$ cat config.mk
export PLATFORM = asap7
export DESIGN_NAME = tail_light_seq_flat
export DESIGN_NICKNAME = d
export VERILOG_FILES = /design/src/rtl/tail_light_pkg.sv /design/src/rtl/tail_light_seq_if.sv /design/src/rtl/step_timer.sv /design/src/rtl/tail_light_seq.sv /design/src/flat_wrapper.sv
export SDC_FILE = /design/constraint.sdc
export NUM_CORES = 1
export LEC_CHECK = 0
export ABC_AREA = 1
export BUFFER_PORTS_ARGS = -buffer_cell BUFx2_ASAP7_75t_R
export CORE_AREA = 0.5 0.5 4.6 4.8
export CORNER = BC
export DETAILED_ROUTE_END_ITERATION = 10
export DIE_AREA = 0 0 5.1 5.3
export MAX_ROUTING_LAYER = M5
export PLACE_DENSITY = 0.55
export SYNTH_ARGS = -nofsm -noshare
export SYNTH_HDL_FRONTEND = slang
export SYNTH_SLANG_ARGS = --single-unit
$ cat constraint.sdc
# times in ps, capacitances in fF
create_clock -name clock -period 235 [get_ports clock]
set_clock_uncertainty 20 [all_clocks]
set_input_delay 11.75 -clock clock [delete_from_list [all_inputs] [get_ports clock]]
set_output_delay 11.75 -clock clock [all_outputs]
set_load 5 [all_outputs]
$ cat src/rtl/tail_light_pkg.sv
// Shared definitions for the sequential tail-light controller.
//
// Contents:
//   tail_state_t  - controller state encoding. The hazard states exist only
//                   when TAIL_HAZARD_EN is defined.
//   LAMPS_MIN     - smallest supported lamp count per side.
//   STEP_DIV_MIN  - smallest supported prescaler divide ratio.
//   div_width()   - prescaler counter width, $clog2(step_div) floored at 1.
//
// Configuration macro: TAIL_HAZARD_EN (hazard flashing support).
package tail_light_pkg;

  localparam int LAMPS_MIN    = 2;
  localparam int STEP_DIV_MIN = 1;

  typedef enum logic [2:0] {
    IDLE    = 3'd0,
    LEFT    = 3'd1,
    RIGHT   = 3'd2
`ifdef TAIL_HAZARD_EN
    ,
    HAZ_ON  = 3'd3,
    HAZ_OFF = 3'd4
`endif
  } tail_state_t;

  // A divide-by-1 prescaler still needs a one-bit counter to exist.
  function automatic int div_width(input int step_div);
    int w;
    w = $clog2(step_div);
    return (w < 1) ? 1 : w;
  endfunction

endpackage

$ cat src/rtl/tail_light_seq_if.sv
// Request/lamp bundle between the driver-input logic and the lamp drivers.
//
// Parameter:
//   LAMPS        - lamps per side; must match the controller's LAMPS.
// Signals:
//   left, right  - turn requests (level)
//   brake        - brake request (level)
//   hazard       - hazard request (level); ignored unless TAIL_HAZARD_EN
//   left_lamps   - left bank, bit 0 innermost
//   right_lamps  - right bank, bit 0 innermost
//   busy         - controller not idle
// Modports:
//   master - request source / lamp consumer
//   slave  - the controller
interface tail_light_seq_if #(
  parameter int LAMPS = 3
);

  logic             left;
  logic             right;
  logic             brake;
  logic             hazard;
  logic [LAMPS-1:0] left_lamps;
  logic [LAMPS-1:0] right_lamps;
  logic             busy;

  modport master (
    output left, right, brake, hazard,
    input  left_lamps, right_lamps, busy
  );

  modport slave (
    input  left, right, brake, hazard,
    output left_lamps, right_lamps, busy
  );

endinterface

$ cat src/rtl/step_timer.sv
// Step prescaler for the tail-light controller.
//
// Ports:
//   clock  - rising-edge clock
//   reset  - asynchronous active-low reset
//   clear  - restart the prescaler at 0 (state entry)
//   tick   - high in the last cycle of each STEP_DIV-cycle step;
//            constantly high when STEP_DIV = 1
// Parameter:
//   STEP_DIV - clock cycles per sequence step
module step_timer #(
  parameter int STEP_DIV = 1
) (
  input  logic clock,
  input  logic reset,
  input  logic clear,
  output logic tick
);

  import tail_light_pkg::*;

  localparam int DIV_EFF = (STEP_DIV < STEP_DIV_MIN) ? STEP_DIV_MIN : STEP_DIV;
  localparam int DIV_W   = div_width(DIV_EFF);
  localparam logic [DIV_W-1:0] DIV_LAST = DIV_W'(DIV_EFF - 1);

  logic [DIV_W-1:0] div_r;

  assign tick = (div_r == DIV_LAST);

  // Prescaler: wraps after the last cycle of a step, restarts on state entry.
  always_ff @(posedge clock or negedge reset) begin
    if (!reset) begin
      div_r <= {DIV_W{1'b0}};
    end else if (clear || tick) begin
      div_r <= {DIV_W{1'b0}};
    end else begin
      div_r <= div_r + DIV_W'(1);
    end
  end

endmodule

$ cat src/rtl/tail_light_seq.sv
// Sequential turn-signal controller for left and right lamp banks.
//
// A turn request fills its bank inner-to-outer, one lamp per step, then the
// bank goes dark for one cycle before a held request restarts it. Left wins
// over right; a request arriving mid-sequence is only seen back in IDLE.
// Brake lights every bank that is not sequencing and reaches the outputs
// combinationally. With TAIL_HAZARD_EN defined, hazard has top priority and
// flashes both banks with equal on/off phases.
//
// Ports:
//   clock  - rising-edge clock
//   reset  - asynchronous active-low reset; forces all outputs to 0
//   bus    - tail_light_seq_if.slave (requests in, lamps and busy out)
// Parameters:
//   LAMPS    - lamps per side (>= 2)
//   STEP_DIV - clock cycles per sequence step (>= 1)
// Configuration macro: TAIL_HAZARD_EN.
module tail_light_seq #(
  parameter int LAMPS    = 3,
  parameter int STEP_DIV = 1
) (
  input  logic              clock,
  input  logic              reset,
  tail_light_seq_if.slave   bus
);

  import tail_light_pkg::*;

  localparam int LAMPS_EFF = (LAMPS < LAMPS_MIN) ? LAMPS_MIN : LAMPS;
  localparam int STEP_W    = $clog2(LAMPS_EFF + 1);

  tail_state_t      state_r;
  tail_state_t      state_s;
  logic [STEP_W-1:0] step_r;
  logic [STEP_W-1:0] step_s;
  logic             tick_s;
  logic             clear_s;
  logic [LAMPS-1:0] left_pat_s;
  logic [LAMPS-1:0] right_pat_s;
  logic             busy_s;

`ifndef TAIL_HAZARD_EN
  logic hazard_unused_s;
  assign hazard_unused_s = bus.hazard;
`endif

  // Low `n` bits set: the fill pattern for step n.
  function automatic logic [LAMPS-1:0] fill_mask(input logic [STEP_W-1:0] n);
    logic [LAMPS-1:0] m;
    m = {LAMPS{1'b0}};
    for (int i = 0; i < LAMPS; i++) begin
      if (STEP_W'(i) < n) begin
        m[i] = 1'b1;
      end else begin
        m[i] = 1'b0;
      end
    end
    return m;
  endfunction

  // Any state change restarts the step prescaler.
  assign clear_s = (state_s != state_r);

  step_timer #(
    .STEP_DIV (STEP_DIV)
  ) u_step_timer (
    .clock (clock),
    .reset (reset),
    .clear (clear_s),
    .tick  (tick_s)
  );

  // State and step registers.
  always_ff @(posedge clock or negedge reset) begin
    if (!reset) begin
      state_r <= IDLE;
      step_r  <= STEP_W'(1);
    end else begin
      state_r <= state_s;
      step_r  <= step_s;
    end
  end

  // Next-state logic: IDLE arbitrates, turn states run to completion.
  always_comb begin
    state_s = state_r;
    step_s  = step_r;
    case (state_r)
      IDLE: begin
        step_s = STEP_W'(1);
`ifdef TAIL_HAZARD_EN
        if (bus.hazard) begin
          state_s = HAZ_ON;
        end else
`endif
        if (bus.left) begin
          state_s = LEFT;
        end else if (bus.right) begin
          state_s = RIGHT;
        end else begin
          state_s = IDLE;
        end
      end
      LEFT, RIGHT: begin
        if (tick_s) begin
          if (step_r == STEP_W'(LAMPS)) begin
            state_s = IDLE;
            step_s  = STEP_W'(1);
          end else begin
            step_s = step_r + STEP_W'(1);
          end
        end else begin
          step_s = step_r;
        end
      end
`ifdef TAIL_HAZARD_EN
      HAZ_ON: begin
        if (tick_s) begin
          state_s = HAZ_OFF;
        end else begin
          state_s = HAZ_ON;
        end
      end
      HAZ_OFF: begin
        if (tick_s) begin
          if (bus.hazard) begin
            state_s = HAZ_ON;
          end else begin
            state_s = IDLE;
          end
        end else begin
          state_s = HAZ_OFF;
        end
      end
`endif
      default: begin
        state_s = IDLE;
        step_s  = STEP_W'(1);
      end
    endcase
  end

  // Lamp decode from state/step, with the brake overlay on idle banks.
  always_comb begin
    left_pat_s  = {LAMPS{1'b0}};
    right_pat_s = {LAMPS{1'b0}};
    case (state_r)
      IDLE: begin
        if (bus.brake) begin
          left_pat_s  = {LAMPS{1'b1}};
          right_pat_s = {LAMPS{1'b1}};
        end else begin
          left_pat_s  = {LAMPS{1'b0}};
          right_pat_s = {LAMPS{1'b0}};
        end
      end
      LEFT: begin
        left_pat_s = fill_mask(step_r);
        if (bus.brake) begin
          right_pat_s = {LAMPS{1'b1}};
        end else begin
          right_pat_s = {LAMPS{1'b0}};
        end
      end
      RIGHT: begin
        right_pat_s = fill_mask(step_r);
        if (bus.brake) begin
          left_pat_s = {LAMPS{1'b1}};
        end else begin
          left_pat_s = {LAMPS{1'b0}};
        end
      end
`ifdef TAIL_HAZARD_EN
      HAZ_ON: begin
        left_pat_s  = {LAMPS{1'b1}};
        right_pat_s = {LAMPS{1'b1}};
      end
      HAZ_OFF: begin
        left_pat_s  = {LAMPS{1'b0}};
        right_pat_s = {LAMPS{1'b0}};
      end
`endif
      default: begin
        left_pat_s  = {LAMPS{1'b0}};
        right_pat_s = {LAMPS{1'b0}};
      end
    endcase
  end

  assign busy_s = (state_r != IDLE);

  // Reset gates the outputs directly so brake cannot light lamps during reset.
  assign bus.left_lamps  = reset ? left_pat_s  : {LAMPS{1'b0}};
  assign bus.right_lamps = reset ? right_pat_s : {LAMPS{1'b0}};
  assign bus.busy        = reset ? busy_s      : 1'b0;

endmodule

$ cat src/flat_wrapper.sv
// flat-port wrapper written by rule: the top's interface ports become plain ports
module tail_light_seq_flat import tail_light_pkg::*;
#(
  parameter int LAMPS    = 3,
  parameter int STEP_DIV = 1
)
  (clock, reset, bus_left, bus_right, bus_brake, bus_hazard, bus_left_lamps, bus_right_lamps, bus_busy);
  tail_light_seq_if #(.LAMPS(LAMPS)) bus_i ();
  input  logic clock;
  input  logic reset;
  input wire logic [$bits(bus_i.left)-1:0] bus_left;
  input wire logic [$bits(bus_i.right)-1:0] bus_right;
  input wire logic [$bits(bus_i.brake)-1:0] bus_brake;
  input wire logic [$bits(bus_i.hazard)-1:0] bus_hazard;
  output wire logic [$bits(bus_i.left_lamps)-1:0] bus_left_lamps;
  output wire logic [$bits(bus_i.right_lamps)-1:0] bus_right_lamps;
  output wire logic [$bits(bus_i.busy)-1:0] bus_busy;
  assign bus_i.left = bus_left;
  assign bus_i.right = bus_right;
  assign bus_i.brake = bus_brake;
  assign bus_i.hazard = bus_hazard;
  assign bus_left_lamps = bus_i.left_lamps;
  assign bus_right_lamps = bus_i.right_lamps;
  assign bus_busy = bus_i.busy;
  tail_light_seq #(.LAMPS(LAMPS), .STEP_DIV(STEP_DIV)) u_core (.clock(clock), .reset(reset), .bus(bus_i));
endmodule
==> results of run 1 <==
## area by class of cell
type	instances	share of cell area, %
clock buffers	3	2.88
inverters	5	4.03
multi-input cells	29	41.1
flip-flops and latches	4	20.0
well taps	30	11.5
tie cells	4	2.30
repair buffers	19	18.2
## registers in the layout (all words and copies together) (netlist names)
name,flops
u_core.state_r,2
u_core.step_r,2
## cells by family after synthesis
| logic type | after synthesis | share of synthesized area, % |
|---|---|---|
| compound gates | 10 | 24.3 |
| xor+xnor | 1 | 3.22 |
| other cells | 1 | 0.877 |
| flops | 4 | 30.4 |
| simple gates | 18 | 35.1 |
| buf+inv | 5 | 6.14 |
## timing repair
| item | in CTS | in global routing |
|---|---|---|
| resized for setup | 0 | 0 |
| endpoints found under the hold margin | 6 | 0 |
| hold buffers | 8 | 0 |
## power by group
part / internal, µW / total (µW) / switching (µW)
clock network: 16.8 / 26.2 / 9.48
logic: 59.6 / 149 / 89.6
registers: 42.8 / 72.5 / 29.7
## cells in the final DEF, fill, tap and decap left out
| cell | count |
|---|---|
| AOI21x1 | 6 |
| OAI21x1 | 1 |
| INVx4 | 2 |
| TIEHIx1 | 4 |
| BUFx2 | 22 |
| NAND2x1 | 13 |
| NOR2x1 | 1 |
| NOR2x2 | 3 |
| DFFASRHQNx1 | 4 |
| AND2x2 | 1 |
| OAI22x1 | 2 |
| OA21x2 | 1 |
| INVx1 | 3 |
| XOR2x2 | 1 |
## layer usage
| layer | global-route usage [%] | vias up | part of all wire (%) | wire length, µm |
|---|---|---|---|---|
| M1 | - | 169 | - | - |
| M6 | - | 0 | 0 | 0 |
| M5 | 2.33 | 0 | 2.4 | 2 |
| M4 | 1.42 | 6 | 7.1 | 6 |
| M3 | 8.81 | 15 | 52 | 44 |
| M7 | - | - | 0 | 0 |
| M2 | 9.66 | 201 | 36 | 30 |
## worst max-delay path: cells and delay by family (launching register included)
| kind | cells | cell delay, ps |
|---|---|---|
| DFF | 1 | 63 |
| and+or+nand+nor | 2 | 28 |
| buffers and inverters | 2 | 35 |
| AOI/OAI and AO/OA | 1 | 7 |
## through the flow
stage | cells | hold slack [ps] | power (µW) | area [µm²]
floorplan | 42 | -34.0 | 196 | 5.12
global placement | 83 | -7.27 | 220 | 6.79
detailed placement | 83 | -7.24 | 220 | 6.79
CTS | 94 | 5.22 | 250 | 7.60
global route | 94 | 6.78 | 258 | 7.60
finish | 94 | 6.16 | 248 | 7.60
## worst min path at each step
stage                   from                            to  slack [ps]  depth (start not counted)
floorplan              reset  u_core.step_r[0]$_DFFE_PN1P_         -34                          0
global placement       reset  u_core.step_r[0]$_DFFE_PN1P_          -7                          1
detailed placement     reset  u_core.step_r[0]$_DFFE_PN1P_          -7                          1
CTS                 bus_left   u_core.state_r[0]$_DFF_PN0_           5                          5
global route        bus_left   u_core.state_r[0]$_DFF_PN0_           7                          5
finish              bus_left   u_core.state_r[0]$_DFF_PN0_           6                          5
==> results.toml, run 1 <==
[synthesis]
yosysSeqAreaShare_pct = 30.4
post-synth-top-area-cell = "DFFASRHQNx1"
synth.cell_area_um2 = 4.99
synth_most_common_cell = "NAND2x1"
synth-seq-cells = 4
synth_area_leaders = "DFFASRHQNx1 30%, NAND2x1 23%, AOI21x1 14%, NOR2x2 8.8%, OAI22x1 5.8%"
synthesis.instances = 39
synth_commonest_cells = "13 x NAND2x1, 6 x AOI21x1, 4 x DFFASRHQNx1"
syn_avg_cell_area_um2 = 0.128
synth_cell_types = 13
yosys_warnings = 1
ys.flop_type = "DFFASRHQNx1"
synth_top_area_share_pct = 30.4
synthArstFlopShare_pct = 100

[cts]
cts_tree = "built"
clk_latency_ps = 25
path_clk_slew_ps = 7
cts_buffer_depth = 2
cts_sinks = 4
cts.root.buffer_cell = "BUFx2"
postCtsSetupBuffers = 0
cts_htree_levels = 1
cts_made_buffers = 3

[grt]
grt_pass1_wl_um = 146
grt_start_max_net_pins = 7
grt_use_total_pct = 5.90
grt_pass1_vias = 372
grt.overflow.total = 0

[floorplan]
die_h_um = 5.30
core_um2 = 16.4
io_pins = 13
die_area_um2 = 27.0
die_w_um = 5.10
row_count = 15
initial_core_util_pct = 30.4

[setup_path]
crit_chain = "INVx4 > NOR2x2 > NAND2x1 > AOI21x1 > BUFx2"
cp-end-kind = "output port"
slowest_delay_ps = 63
critPathArrivalTime_ps = 159
cpMaxStageDelayCell = "DFFASRHQNx1"
crit_start = "u_core.state_r[1]$_DFF_PN0_"
endpoint = "bus_left_lamps[1]"
r2r-start = "u_core.state_r[0]$_DFF_PN0_"
critPathKind = "reg2out"
start_kind = "register"
reg2reg_to = "u_core.step_r[1]$_DFFE_PN0P_"
reg2reg_slack_ps = 90
r2r_cells = 3
path_max_fanout = 5
worst_ep_required_time_ps = 203

[sta]
tns_ps = 0
max_freq_mhz = 5230
setup-violations-final = 0
worst_slack_ps = 43.8
period_minus_slack_ps = 191
drv_slew = 0
rsz0062_at_grt = "false"
finalCritPeriodShare_pct = 81.4
worstMarginPinSlew_ps = 59.9
relSlewSlack_pct = 81.3
hold_viol = 0

[routing]
vias_per_cell = 4.16
finalWirelength_um = 84
ant_nets = 0
via_count = 391
first_pass_iters = 2
first_iter_violations = 6
remaining_drc_errors = 0
wire_per_inst_um = 0.894

[outcome]
outcome = "finished clean"

[cells_and_area]
insertedDiodeCount = 0
seq_area_um2 = 1.52
multi_input_area_um2 = 3.12
drive_gt1_share_pct = 46.9
nFillCells = 93
post-route-util_pct = 46.3
num-nets-final = 72
area_delta_synth_final_pct = 52.4

[hold_path]
min_path_type = "in2reg"

[pwr]
power_leakage_uw = 0.00365
ir_drop_uv = 5650
p_per_area_nw_per_um2 = 32600

[placement]
dp_slack_ps = 70.0
dp.final_hpwl_um = 65.3
gp_congestion = 0.491
port_buffers = 11

[job]
maxCapViolCount = 0
(Power assumes the default switching activity.)
==> inputs of run 2 (changes only) <==
clock period = 180 ps   (was 235 ps; I/O delays follow)
==> run 2 against run 1 <==
Compared with the run above: sequential power up 2%; clock power up 31%; register-to-register slack worse by 47 ps; critical path type unchanged.
==> results.toml, run 2 (synthesis gave the netlist of run 1 again) <==
[outcome]
outcome = "finished clean"

[cells_and_area]
num-nets-final = 74
area_delta_synth_final_pct = 58.2
final_common_cell = "BUFx2"
nFillCells = 92
insertedDiodeCount = 0
drive_gt1_share_pct = 48.5
final_cell_mix = "22 x BUFx2, 13 x NAND2x1, 6 x AOI21x1, 4 x DFFASRHQNx1, 4 x TIEHIx1"
reg_top3 = "u_core.state_r x2, u_core.step_r x2"

[cts]
cts_sinks = 4
clk_latency_ps = 25
cts.root.buffer_cell = "BUFx2"
cts_buffer_depth = 2
path_clk_slew_ps = 7
cts_htree_levels = 1
cts_tree = "built"
cts_made_buffers = 3

[sta]
worst_slack_ps = 4.51
worstMarginPinSlew_ps = 51.1
max_freq_mhz = 5700
setup-violations-final = 0
period_minus_slack_ps = 175
finalCritPeriodShare_pct = 97.5
rsz0062_at_grt = "false"
tns_ps = 0
drv_slew = 0
hold_viol = 0
relSlewSlack_pct = 84.0

[setup_path]
crit_chain = "NOR2x2 > NAND2x1 > AOI21x1 > BUFx2"
critPathKind = "reg2out"
start_kind = "register"
slowest_delay_ps = 55
critPathArrivalTime_ps = 146
path_max_fanout = 4
worst_ep_required_time_ps = 151
cpMaxStageDelayCell = "DFFASRHQNx1"
crit_start = "u_core.step_r[0]$_DFFE_PN1P_"
cp-end-kind = "output port"
r2r-start = "u_core.step_r[1]$_DFFE_PN0P_"

[pwr]
power_uw = 344
seqPwrFrac_pct = 21.4
switching_share_pct = 49.9
p_int_uw = 173
ir_drop_uv = 7480
switchingPower_uw = 172
pwr-share-clk_pct = 9.9
power_leakage_uw = 0.00401
power_frac_comb_pct = 68.7
p_per_area_nw_per_um2 = 43700

[placement]
port_buffers = 11
gp_congestion = 0.492
dp_slack_ps = 17.9
dp.final_hpwl_um = 64.8

[routing]
ant_nets = 0
first_iter_violations = 6
vias_per_cell = 4.16
drt-m2-wl_um = 29
finalWirelength_um = 82
remaining_drc_errors = 0
wire_per_inst_um = 0.854
via_count = 399
first_pass_iters = 2
wl_m4_um = 7
wl_m3_um = 41

[floorplan]
core_um2 = 16.4
io_pins = 13
initial_core_util_pct = 30.4
die_w_um = 5.10
die_area_um2 = 27.0
die_h_um = 5.30
row_count = 15

[grt]
grt_pass1_wl_um = 145
grt.overflow.total = 0
grt_start_max_net_pins = 7
grt_use_total_pct = 5.82
grt_pass1_vias = 372

[hold_path]
min_path_type = "in2reg"
hold_start = "bus_left"

[job]
maxCapViolCount = 0
## run 2: cell count changes in the layout (fill, tap and decap cells not counted), sizes merged
cell	delta
BUF	+2
## run 2: final cells by class
cell class / instances / area [µm²] / area share, %
Sequential cell: 4 / 1.52 / 19.2
Clock buffer: 3 / 0.219 / 2.77
Inverter: 5 / 0.306 / 3.88
Tap cell: 30 / 0.875 / 11.1
Timing Repair Buffer: 21 / 1.68 / 21.3
Multi-Input combinational cell: 29 / 3.12 / 39.6
Tie cell: 4 / 0.175 / 2.22
## run 2: through the flow
stage | hold slack, ps | instances | utilization [%] | instance area (µm²)
6_report | 3.37 | 96 | 48.1 | 7.89
3_3_place_gp | -10.0 | 83 | 41.4 | 6.79
3_5_place_dp | -9.99 | 83 | 41.4 | 6.79
2_1_floorplan | -36.8 | 42 | - | 5.12
4_1_cts | 2.42 | 96 | 48.1 | 7.89
5_1_grt | 3.50 | 96 | 48.1 | 7.89
## run 2: timing repair
item,4_1_cts,5_1_grt
endpoints found under the setup margin,7,0
hold endpoints to repair,6,0
hold buffers,8,0
setup buffers,2,0
resized for setup,0,0
## run 2: power groups by stage
stage | Clock, µW | Combinational, µW | Sequential, µW
final | 34.3 | 237 | 73.6
after global routing | 35.7 | 247 | 74.7
after floorplan | 0 | 162 | 93.2
after detailed placement | 0 | 192 | 95.3
after global placement | 0 | 192 | 95.6
after CTS | 34.4 | 239 | 73.7
## run 2: critical path, delay by kind of cell, from the launching register on
family	cells	cell delay (ps)
compound gates	1	7
flops	1	55
buf+inv	1	21
simple gates	2	36
## run 2: per-layer routing
metal | vias to the layer above | share of wire [%] | global-route usage [%]
M5 | 0 | 2.4 | 2.33
M6 | 0 | 0 | -
M4 | 6 | 8.5 | 1.42
M1 | 173 | - | -
M3 | 17 | 50 | 8.32
M2 | 203 | 35 | 9.98
M7 | - | 0 | -
## run 2: path summary, 6_finish.rpt
| path | endpoint | slack, ps | depth (start not counted) |
|---|---|---|---|
| max in group asynchronous | u_core.step_r[0]$_DFFE_PN1P_ | 112 | 5 |
| setup / recovery | bus_left_lamps[2] | 5 | 4 |
| hold / removal | u_core.state_r[0]$_DFF_PN0_ | 3 | 5 |
| setup reg to reg | u_core.step_r[1]$_DFFE_PN0P_ | 44 | 2 |
| min in group asynchronous | u_core.step_r[1]$_DFFE_PN0P_ | 9 | 5 |
| hold reg to reg | u_core.step_r[0]$_DFFE_PN1P_ | 39 | 2 |
